[src/rtl/lc3b_types.sv]
// Shared LC-3b types: datapath word, multiplier FSM states, multiply iteration count.
package lc3b_types;

  typedef logic [15:0] lc3b_word;

  typedef enum logic [1:0] {
    IDLE = 2'd0,
    RUN  = 2'd1,
    DONE = 2'd2
  } lc3b_mult_state;

  localparam int unsigned MULT_CYCLES = 16;

endpackage

[src/rtl/mult_unit.sv]
// Iterative 16x16 shift-add multiplier: one partial product per cycle, fixed
// 16-cycle run, sign fix-up applied as the final product is registered.
module mult_unit
  import lc3b_types::*;
(
  input  logic        clk,
  input  logic        reset_n,
  input  logic        start,
  input  logic        is_signed,
  input  logic [15:0] a,
  input  logic [15:0] b,
  output logic        busy,
  output logic        done,
  output logic [15:0] f,
  output logic [15:0] f_hi
);

  localparam logic [3:0] LAST_ITER = 4'(MULT_CYCLES - 1);

  lc3b_mult_state state;
  logic [3:0]     cnt;
  logic [31:0]    mcand;
  lc3b_word       mplier;
  logic [31:0]    acc;
  logic           neg;

  lc3b_word       a_mag;
  lc3b_word       b_mag;
  logic           neg_in;
  logic [31:0]    add_term;
  logic [31:0]    acc_sum;
  logic [31:0]    prod_fix;

  // Operand magnitudes at capture, this cycle's partial sum, and the signed result.
  always_comb begin
    a_mag    = (is_signed && a[15]) ? (~a + 16'd1) : a;
    b_mag    = (is_signed && b[15]) ? (~b + 16'd1) : b;
    neg_in   = is_signed & (a[15] ^ b[15]);
    add_term = mplier[0] ? mcand : 32'd0;
    acc_sum  = acc + add_term;
    prod_fix = neg ? (~acc_sum + 32'd1) : acc_sum;
  end

  // FSM, counter, shift-add datapath and registered outputs.
  always_ff @(posedge clk or negedge reset_n) begin
    if (!reset_n) begin
      state  <= IDLE;
      cnt    <= 4'd0;
      mcand  <= 32'd0;
      mplier <= 16'd0;
      acc    <= 32'd0;
      neg    <= 1'b0;
      busy   <= 1'b0;
      done   <= 1'b0;
      f      <= 16'd0;
      f_hi   <= 16'd0;
    end else begin
      case (state)
        IDLE, DONE: begin
          done <= 1'b0;
          if (start) begin
            state  <= RUN;
            busy   <= 1'b1;
            cnt    <= 4'd0;
            acc    <= 32'd0;
            mcand  <= {16'd0, a_mag};
            mplier <= b_mag;
            neg    <= neg_in;
          end else begin
            state <= IDLE;
          end
        end
        RUN: begin
          acc    <= acc_sum;
          mcand  <= mcand << 1;
          mplier <= mplier >> 1;
          cnt    <= cnt + 4'd1;
          if (cnt == LAST_ITER) begin
            state <= DONE;
            busy  <= 1'b0;
            done  <= 1'b1;
            f     <= prod_fix[15:0];
            f_hi  <= prod_fix[31:16];
          end
        end
        default: begin
          state <= IDLE;
          busy  <= 1'b0;
          done  <= 1'b0;
        end
      endcase
    end
  end

endmodule

[config.mk]
export PLATFORM = ihp-sg13g2
export DESIGN_NAME = mult_unit
export DESIGN_NICKNAME = d
export VERILOG_FILES = /design/src/rtl/lc3b_types.sv /design/src/rtl/mult_unit.sv
export SDC_FILE = /design/constraint.sdc
export NUM_CORES = 1
export LEC_CHECK = 0
export BUFFER_PORTS_ARGS = -buffer_cell sg13g2_buf_2
export CAP_MARGIN = 20
export CORE_MARGIN = 25
export CORE_UTILIZATION = 62
export CTS_CLUSTER_DIAMETER = 80
export DETAILED_ROUTE_END_ITERATION = 8
export HOLD_SLACK_MARGIN = 0.1
export PLACE_DENSITY_LB_ADDON = 0.1
export SKIP_LAST_GASP = 1
export SLEW_MARGIN = 20
export SYNTH_ARGS = -nofsm -noshare
export SYNTH_HDL_FRONTEND = slang
export SYNTH_SLANG_ARGS = --single-unit
[constraint.sdc]
create_clock -name clk -period 3.1 [get_ports clk]
set_input_delay 0.465 -clock clk [delete_from_list [all_inputs] [get_ports clk]]
set_output_delay 0.465 -clock clk [all_outputs]
set_load 0.005 [all_outputs]
==> Word level (Yosys, flattened, before mapping) <==
Cells that the tools add are included.
{ "classes": {"addsub": 5, "mul": 0, "div_mod_pow": 0, "n_lt_le_gt_ge": 0, "n_eq_ne": 5, "n_shift": 0, "mux": 20, "bitwise": 5, "reduce_logical": 9} }
{ "op_table": {"columns": ["operator", "n"], "rows": [
  ["$mux 32", 4],
  ["$pmux 32 s2", 2],
  ["$mux 16", 3],
  ["$add 16x1->16 const B", 2],
  ["$add 32x1->32 const B", 1],
  ["$add 32x32->32", 1],
  ["$not 16->16", 2],
  ["$not 32->32", 1],
  ["$pmux 16 s2", 1],
  ["$pmux 4 s2", 1],
  ["$reduce_and 2->1", 4],
  ["$mux 1", 5],
  ["$add 4x1->4 const B", 1],
  ["$eq 4x4->1 const B", 1],
  ["$mux 4", 1],
  ["$ne 2x2->1 const B", 2],
  ["$pmux 2 s2", 1],
  ["$eq 2x1->1 const B", 1],
  ["$eq 2x2->1 const B", 1],
  ["$logic_and 1x1->1", 2],
  ["$logic_not 2->1", 1],
  ["$mux 2", 1],
  ["$pmux 1 s2", 1],
  ["$reduce_bool 2->1", 1],
  ["3 further kinds", 3]
]} }
{ "totals": {"regBits": 121, "latchBits": 0, "ram_bits": 0, "rom_bits": 0, "input_bits": 36, "out_inout_bits": 34, "n_memories": 0} }

==> Longest topological paths before layout <==
Gate-level depths: netlist of the first run.
{ "logic_depth": {"depth_word": 5, "depth_mapped": 19, "depth_no_buf": 14} }

==> Worst setup path before layout of the first run <==
OpenSTA, ideal clock, no wires.
{ "synth_timing": {"kind": "flip-flop to flip-flop", "start": "register mcand[5]", "end": "register f_hi[15]", "setup_time_ns": 0.118, "t_arrival_ns": 2.342, "t_required_ns": 2.982, "path_slack_ns": 0.639, "path_stages_with_launch": 19, "synth_period_minus_slack_ns": 2.461, "cell_sequence": "dfrbpq_1 buf_8 o21ai_1 nor4_1 or4_1 a21o_1 buf_4 a221oi_1 buf_4 or3_1 buf_2 a22oi_1 nor3_2 xor2_1 nor4_2 nand4_1 o21ai_1 xnor2_1 mux2_1"} }
{ "synth_between": {"elab_chain_cells": 5} }
{ "synth_lines": {"columns": ["item", "line", "text"], "rows": [
  ["from (decl)", "mult_unit.sv:22", "logic [31:0] mcand;"],
  ["from (signal assigned)", "mult_unit.sv:66", "mcand <= {16'd0, a_mag};"],
  ["from (signal assigned)", "mult_unit.sv:75", "mcand <= mcand << 1;"],
  ["$mux 32 (*)", "mult_unit.sv:39", "add_term = mplier[0] ? mcand : 32'd0;"],
  ["$add 32x32->32 (*)", "mult_unit.sv:40", "acc_sum = acc + add_term;"],
  ["$not 32->32", "mult_unit.sv:41", "prod_fix = neg ? (~acc_sum + 32'd1) : acc_sum;"],
  ["$add 32x1->32", "mult_unit.sv:41", null],
  ["$mux 32 (*)", "mult_unit.sv:41", null],
  ["to (signal assigned)", "mult_unit.sv:83", "f_hi <= prod_fix[31:16];"],
  ["to (decl)", "mult_unit.sv:15", "output logic [15:0] f_hi"]
]} }
Mark *: on every way between the ends. The rest lies on a longest branch, timed or not.
A chain may end at the register's enable or synchronous reset.

==> Worst setup path after layout of the first run <==
{ "layout_timing": {"start": "register mplier[0]", "end": "register f_hi[15]"} }
{ "layout_between": {"elab_chain_cells": 5} }
{ "layout_lines": {"columns": ["item", "line", "text"], "rows": [
  ["from (decl)", "mult_unit.sv:23", "lc3b_word mplier;"],
  ["from (signal assigned)", "mult_unit.sv:67", "mplier <= b_mag;"],
  ["from (signal assigned)", "mult_unit.sv:76", "mplier <= mplier >> 1;"],
  ["$mux 32 (*)", "mult_unit.sv:39", null],
  ["$add 32x32->32 (*)", "mult_unit.sv:40", null],
  ["$not 32->32", "mult_unit.sv:41", null],
  ["$add 32x1->32", "mult_unit.sv:41", null],
  ["$mux 32 (*)", "mult_unit.sv:41", null]
]} }
Marked as above.

==> results of run 1 <==
-- area by class of cell --
class / instances / area, um^2 / area share, %
timing repair buffer: 210 / 1658 / 8.659
sequential: 120 / 5879 / 30.69
inverter: 67 / 364.7 / 1.904
multi-input combinational: 951 / 9703 / 50.66
clock buffer: 49 / 1504 / 7.853
clock inverter: 8 / 43.55 / 0.2274
-- Yosys cell counts, types with 18 or more instances --
cell type  count  area [um^2]
a21o_1        35        444.5
a21oi_1       57        517.1
a221oi_1      20        290.3
a22oi_1       84        911.3
and2_1        35        317.5
buf_1         89        645.9
buf_2         25        226.8
dfrbpq_1     120         5879
inv_1         67        364.7
nand2_1      132        958.0
nand2b_1      22        199.6
nand3_1       47        426.4
nand4_1       18        196.0
nor2_1        84        609.6
nor2b_1       21        190.5
nor3_1        22        199.6
o21ai_1      160         1452
xnor2_1       73         1060
xor2_1        49        711.2
-- registers in the layout (all words and copies together), names as in the netlist --
register	flops
f	16
mcand	32
mplier	16
neg	1
acc	32
done	1
cnt	4
f_hi	16
busy	1
state	1
-- logic make-up (layout without fill, tap and decap cells) --
kind of cell	after synthesis	count (layout)	synth area share (%)
simple gates	456	456	23.58
compound gates	361	361	21.62
buf+inv	197	334	8.670
xor+xnor	122	122	10.38
flops	120	120	34.47
mux	12	12	1.277
-- power groups by stage --
| stage | logic (mW) | clock network, mW | registers, mW |
|---|---|---|---|
| 6_report | 4.25 | 2.14 | 3.55 |
| 5_1_grt | 4.71 | 2.24 | 3.63 |
| 4_1_cts | 4.20 | 2.16 | 3.55 |
| 3_5_place_dp | 4.18 | 0 | 3.56 |
| 3_3_place_gp | 4.12 | 0 | 3.55 |
| 2_1_floorplan | 3.39 | 0 | 3.25 |
-- what timing repair did --
item                       4_1_cts  5_1_grt
setup endpoints to repair        0        6
setup buffers                    0        3
gates resized for setup          0        2
-- critical path: stages (launching register included) --
cell and delay (ps):
dfrbpq_1 240, buf_2 150, buf_2 140, buf_1 170, buf_2 160, nand2_1 110, or4_1 220, nand3_1 60
and3_2 170, a21o_1 110, o21ai_1 110, a22oi_1 190, nor3_2 110, xor2_1 130, nor4_2 150, nand4_1 180
o21ai_1 150, xnor2_1 120, mux2_1 110
-- stage by stage --
stage | cell area (um^2) | setup WS (ps) | utilization, %
after global routing | 19150 | -33.25 | 71.36
after detailed placement | 17580 | 211.0 | 65.50
final | 19150 | 184.8 | 71.36
after floorplan | 17060 | 639.3 | -
after CTS | 19130 | 216.4 | 71.27
after global placement | 17580 | 317.2 | 65.50
-- how the worst min path moves through the flow --
| stage | from | to | slack, ps | cells after the start |
|---|---|---|---|---|
| floorplan | mplier[15]$_DFFE_PN0P_ | mplier[15]$_DFFE_PN0P_ | 270 | 2 |
| global placement | f_hi[0]$_DFFE_PN0P_ | f_hi[0]$_DFFE_PN0P_ | 270 | 2 |
| detailed placement | f_hi[10]$_DFFE_PN0P_ | f_hi[10]$_DFFE_PN0P_ | 280 | 2 |
| CTS | b[15] | mplier[15]$_DFFE_PN0P_ | 270 | 3 |
| global route | b[15] | mplier[15]$_DFFE_PN0P_ | 270 | 3 |
| finish | f[8]$_DFFE_PN0P_ | f[8]$_DFFE_PN0P_ | 280 | 2 |
-- layer usage --
| metal | GRT usage [%] | share of wire (%) | vias up |
|---|---|---|---|
| Metal5 | 0 | 0 | - |
| Metal4 | 0.1729 | 4.0 | 0 |
| Metal3 | 16.16 | 44 | 241 |
| Metal2 | 25.21 | 52 | 4184 |
| Metal1 | - | - | 4734 |
==> metrics.md, run 1 <==
| Metric | Value |
|---|---|
| Kind of launch point of the worst setup path | `register` |
| Share of power burned in registers | `35.7%` |
| Unrepaired setup endpoints after global routing | `yes` |
| Number of different library cells in the post-synthesis netlist | `36` |
| Max-fanout violation count | `1` |
| Type of the tightest min-delay check | `reg2reg` |
| Antenna cells | `0` |
| Overall power | `9.942 mW` |
| Register-to-Register Setup Slack | `180 ps` |
| RR Endpoint | `f_hi[15]$_DFFE_PN0P_` |
| Maximum vdd drop | `0.01853 V` |
| Vias | `9,159` |
| Port Buffer Count | `69` |
| Final worst-path cycle share | `94.04%` |
| Reg-to-reg startpoint | `mplier[0]$_DFFE_PN0P_` |
| Number of standard-cell rows in the floorplan | `43` |
| Final setup fails | `0` |
| Count of final hold-check violations | `0` |
| Last weighted congestion value of the routability-driven placer | `0.5102` |
| Metal4 layer wire length in the routed design | `1406 um` |
| Result of the run | `finished, violations left` |
| Area growth syn-to-layout | `12.27%` |
| H-Tree Depth | `5` |
| Die boundary width | `215.9 um` |
| Total of max-cap violations | `0` |
| Total nets after synthesis | `1,304` |
| Net total in the final layout | `1,435` |
| Worst R2R Path Depth | `18` |
| Post-detailed-route count of antenna-violating nets | `0` |
| Post-synthesis area per instance | `13.45 um^2` |
| Number of DRC markers after the initial detailed-route iteration | `556` |
| Filler cell count | `1,335` |
| Maximum clock frequency | `343.0 MHz` |
| Cell area after synthesis | `17,060 um^2` |
| Top_reg_cell synth | `dfrbpq_1` |
| Root Buffer Master | `buf_8` |
| Cell internal pwr | `6.300 mW` |
| Endpoint arrival time on the critical path | `3170 ps` |
| Number of antenna violations at the first check in global routing | `0` |
| Half-perimeter wire length after placement | `27,520 um` |
| Part of the power in combinational logic | `42.7%` |
| Worst Setup SP | `mplier[0]$_DFFE_PN0P_` |
| Die Outline Area | `46,600 um^2` |
| Fraction of final layout cells sized beyond drive strength 1 | `9.893%` |
| Endpoint type of the worst setup path | `register` |
| Switching power | `3.642 mW` |
| Layout Cells excl Fill | `1,405` |
| Normalized max-slew margin | `81.32%` |
| Length of the first detailed-routing pass in iterations | `5` |
| Number of hold buffers added after CTS | `0` |
| Leakage dissipation | `590.7 nW` |
| IO Pins | `70` |
| Metal3 wire len | `15,380 um` |
| Time the worst path needs with I/O delays and setup | `2915 ps` |
| Transition time of the tightest slew-check pin | `468.3 ps` |
| Starting density of the core | `63.56%` |
| Number of remaining DRC errors | `0` |
| DRT Metal2 WL | `18,300 um` |
| Number of buffers inserted during clock tree synthesis | `49` |
| Commonest non-fill, non-tap cells in the layout | `160 x o21ai_1, 136 x buf_1, 132 x nand2_1` |
| Most common library cell in the layout ignoring fill and taps | `o21ai_1` |
| Path type of the worst setup path | `reg2reg` |
| TritonCTS clock tree | `done` |
| Number of cells produced by synthesis | `1,268` |
| Hold Slack | `280.1 ps` |
| Capture point of the critical path | `f_hi[15]$_DFFE_PN0P_` |
| Crit path max fanout | `8` |
| GRT Total Usage | `10.14%` |
| Failing checks | `max-fanout violations` |
| Count of inserted tapcells | `0` |
| Total congestion overflow after global routing | `0` |
| Sequential share of the synthesized area | `34.47%` |
| Fin Clk Skew | `10.33 ps` |
| Clock sink total | `120` |
| Via-to-Cell Ratio | `6.519` |
| Clock buffer depth | `3` |
| Clk pin slew, worst setup/hold paths | `30 ps` |
| Fraction of power consumed by the clock network | `21.5%` |
| Total wire length after detailed routing | `35,090 um` |
| Detailed-route wire length per cell | `24.97 um` |
| Total power per unit cell area | `519.1 nW/um^2` |
| Vias in the first global route | `8,946` |
| Yosys warning count | `1` |
| Clock insertion delay at the later pin of the skew report | `370 ps` |
| Sum Neg Setup Slack | `0 ps` |
| Fraction of power spent switching nets | `36.63%` |
| Largest net degree at the start of global routing | `17` |
| Vertical die dimension | `215.9 um` |
| Required time of the critical path | `3350 ps` |
| Synthesized flop and latch total | `120` |
| First-pass GRT wire length | `56,250 um` |
| Number of pins with negative max-slew slack in the final report | `0` |
| # placed instances | `1,345` |
| Core area | `26,840 um^2` |
No activity file was read; power rests on OpenSTA's default activity.
==> run 2: changes to the inputs <==
Settings changed: CORE_UTILIZATION 62 to 63, CTS_BUF_LIST from default to sg13g2_buf_4 sg13g2_buf_8.
==> run 2 against run 1 <==
Compared with the run above: the run still ends with max-fanout violations unresolved; clock power is 19% lower; via count hardly changed; final cell count is 0.14% higher; wire length is 0.13% higher; sequential power hardly changed; flip-flop and latch count stayed put; final area is 1.8% lower; register-to-register slack hardly changed; global-route usage is 0.080 points lower; combinational power hardly changed; clock skew is 1.9 ps lower; largest cell class unchanged.
==> metrics.md, run 2 (synthesis gave the netlist of run 1 again) <==
| Metric | Value |
|---|---|
| Final worst-path setup slack | `198.9 ps` |
| Endpoint type of the worst setup path | `register` |
| Final setup fails | `0` |
| Transition time of the tightest slew-check pin | `430.2 ps` |
| Number of DRC markers after the initial detailed-route iteration | `528` |
| Post-detailed-route count of antenna-violating nets | `0` |
| Slowest stage delay, CP | `250 ps` |
| Clock sink total | `120` |
| Via-to-Cell Ratio | `6.504` |
| Largest registers | `acc x32, mcand x32` |
| Area growth syn-to-layout | `10.30%` |
| Path type of the worst setup path | `reg2reg` |
| Vias | `9,151` |
| Length of the first detailed-routing pass in iterations | `5` |
| Worst Setup Slack post-DPL | `277.0 ps` |
| Total wire length after detailed routing | `35,130 um` |
| Number of buffers inserted during clock tree synthesis | `49` |
| Post-CTS repair timing setup buffer count | `0` |
| TritonCTS clock tree | `done` |
| Root Buffer Master | `buf_8` |
| Result of the run | `finished, violations left` |
| Maximum vdd drop | `0.01526 V` |
| Failing checks | `max-fanout violations` |
| Required time of the critical path | `3280 ps` |
| # placed instances | `1,350` |
| Clk pin slew, worst setup/hold paths | `20 ps` |
| Die boundary width | `214.6 um` |
| Antenna cells | `0` |
| Count of final hold-check violations | `0` |
| Fraction of final layout cells sized beyond drive strength 1 | `9.737%` |
| Commonest non-fill, non-tap cells in the layout | `160 x o21ai_1, 139 x buf_1, 132 x nand2_1` |
| IO Pins | `70` |
| Cell at the slowest stage of the critical path | `dfrbpq_1` |
| Die Outline Area | `46,030 um^2` |
| First-pass GRT wire length | `55,320 um` |
| Worst path buffer plus inverter count | `3` |
| Cell family contributing the most delay on the critical path | `simple AND/OR/NAND/NOR gates` |
| H-Tree Depth | `5` |
| CP Cell Sequence | `buf_1 > buf_2 > buf_1 > nand2_1 > or4_1 > nand3_1 > and3_2 > a21o_1 > o21ai_1 > a22oi_1 > nor4_1 > nor4_1 > a21oi_1 > mux2_1 > xnor2_1 > xnor2_1 > mux2_1` |
| Number of standard-cell rows in the floorplan | `43` |
| Max-fanout violation count | `1` |
| Half-perimeter wire length after placement | `27,400 um` |
| Clock insertion delay at the later pin of the skew report | `310 ps` |
| Vias in the first global route | `8,833` |
| Crit path max fanout | `8` |
| Layout Cells excl Fill | `1,407` |
| GRT Total Usage | `10.06%` |
| Maximum clock frequency | `344.7 MHz` |
| Starting density of the core | `64.12%` |
| Last weighted congestion value of the routability-driven placer | `0.5071` |
| Port Buffer Count | `69` |
| Final worst-path cycle share | `93.58%` |
| Number of antenna violations at the first check in global routing | `0` |
| Number of remaining DRC errors | `0` |
| Type of the tightest min-delay check | `reg2reg` |
| Number of pins with negative max-slew slack in the final report | `0` |
| Largest net degree at the start of global routing | `17` |
| Number of gates given a new drive strength after cts | `0` |
| Fin Clk Skew | `8.431 ps` |
| Most common library cell in the layout ignoring fill and taps | `o21ai_1` |
| Leakage dissipation | `595.5 nW` |
| Kind of launch point of the worst setup path | `register` |
| Normalized max-slew margin | `82.84%` |
| Total of max-cap violations | `0` |
| Unrepaired setup endpoints after global routing | `no` |
| Clock buffer depth | `3` |
| Vertical die dimension | `214.6 um` |
| Detailed-route wire length per cell | `24.97 um` |
| Time the worst path needs with I/O delays and setup | `2901 ps` |
| Sum Neg Setup Slack | `0 ps` |
| Count of inserted tapcells | `0` |
| Number of hold buffers added after CTS | `0` |
| Total power per unit cell area | `506.9 nW/um^2` |
| Core area | `26,600 um^2` |
| Total congestion overflow after global routing | `0` |
| Net total in the final layout | `1,437` |
| Endpoint arrival time on the critical path | `3080 ps` |
run 2: cell types whose count changed in the layout (fill, tap and decap cells not counted), sizes merged:
| cell | delta |
|---|---|
| buf | +2 |
run 2: cell type report:
| type | count | area (um^2) |
|---|---|---|
| Sequential cell | 120 | 5879 |
| Inverter | 67 | 364.7 |
| Fill cell | 1312 | 7789 |
| Clock buffer | 49 | 1156 |
| Multi-Input combinational cell | 951 | 9702 |
| Timing Repair Buffer | 212 | 1671 |
| Clock inverter | 8 | 43.55 |
run 2: worst reg2reg max path: cells and delay by family, from the launching register on:
family,cells,stage delay [ps]
XOR/XNOR,2,230
multiplexers,2,260
AND/OR/NAND/NOR,6,940
flip-flops,1,250
AO/OA/AOI/OAI,4,560
buffers and inverters,3,540
run 2: layer usage:
metal   up-vias  track usage, %  share of wire (%)  routed length [um]
Metal1     4715               -                  -                   -
Metal2     4142           25.76                 53               18580
Metal3      294           15.53                 43               15090
Metal4        0         0.04821                4.2                1462
Metal5        -               0                  0                   0
run 2: path summary, 6_finish.rpt:
kind / from / end / slack [ps] / cells after the start
worst min-delay path: f[5]$_DFFE_PN0P_ / f[5]$_DFFE_PN0P_ / 280 / 2
worst max-delay path: mplier[0]$_DFFE_PN0P_ / f_hi[15]$_DFFE_PN0P_ / 200 / 17
worst min register to register: f[5]$_DFFE_PN0P_ / f[5]$_DFFE_PN0P_ / 280 / 2
min in group asynchronous: reset_n / mcand[27]$_DFFE_PN0P_ / 420 / 1
max in group asynchronous: reset_n / mplier[14]$_DFFE_PN0P_ / 1860 / 4
worst max register to register: mplier[0]$_DFFE_PN0P_ / f_hi[15]$_DFFE_PN0P_ / 200 / 17
run 2: where the power goes:
group	switching [mW]	internal [mW]	total (mW)
clock network	0.565	1.16	1.73
logic	2.57	1.68	4.25
registers	0.465	3.09	3.56
run 2: through the flow:
stage / total power, mW / hold slack, ps / instance area, um^2 / utilization (%)
after floorplan: 6.644 / 267.0 / 17060 / -
after global placement: 7.684 / 271.8 / 17620 / 66.21
after detailed placement: 7.759 / 274.7 / 17620 / 66.21
after CTS: 9.505 / 281.6 / 18820 / 70.72
after global routing: 10.13 / 289.5 / 18820 / 70.72
final: 9.538 / 278.0 / 18820 / 70.72
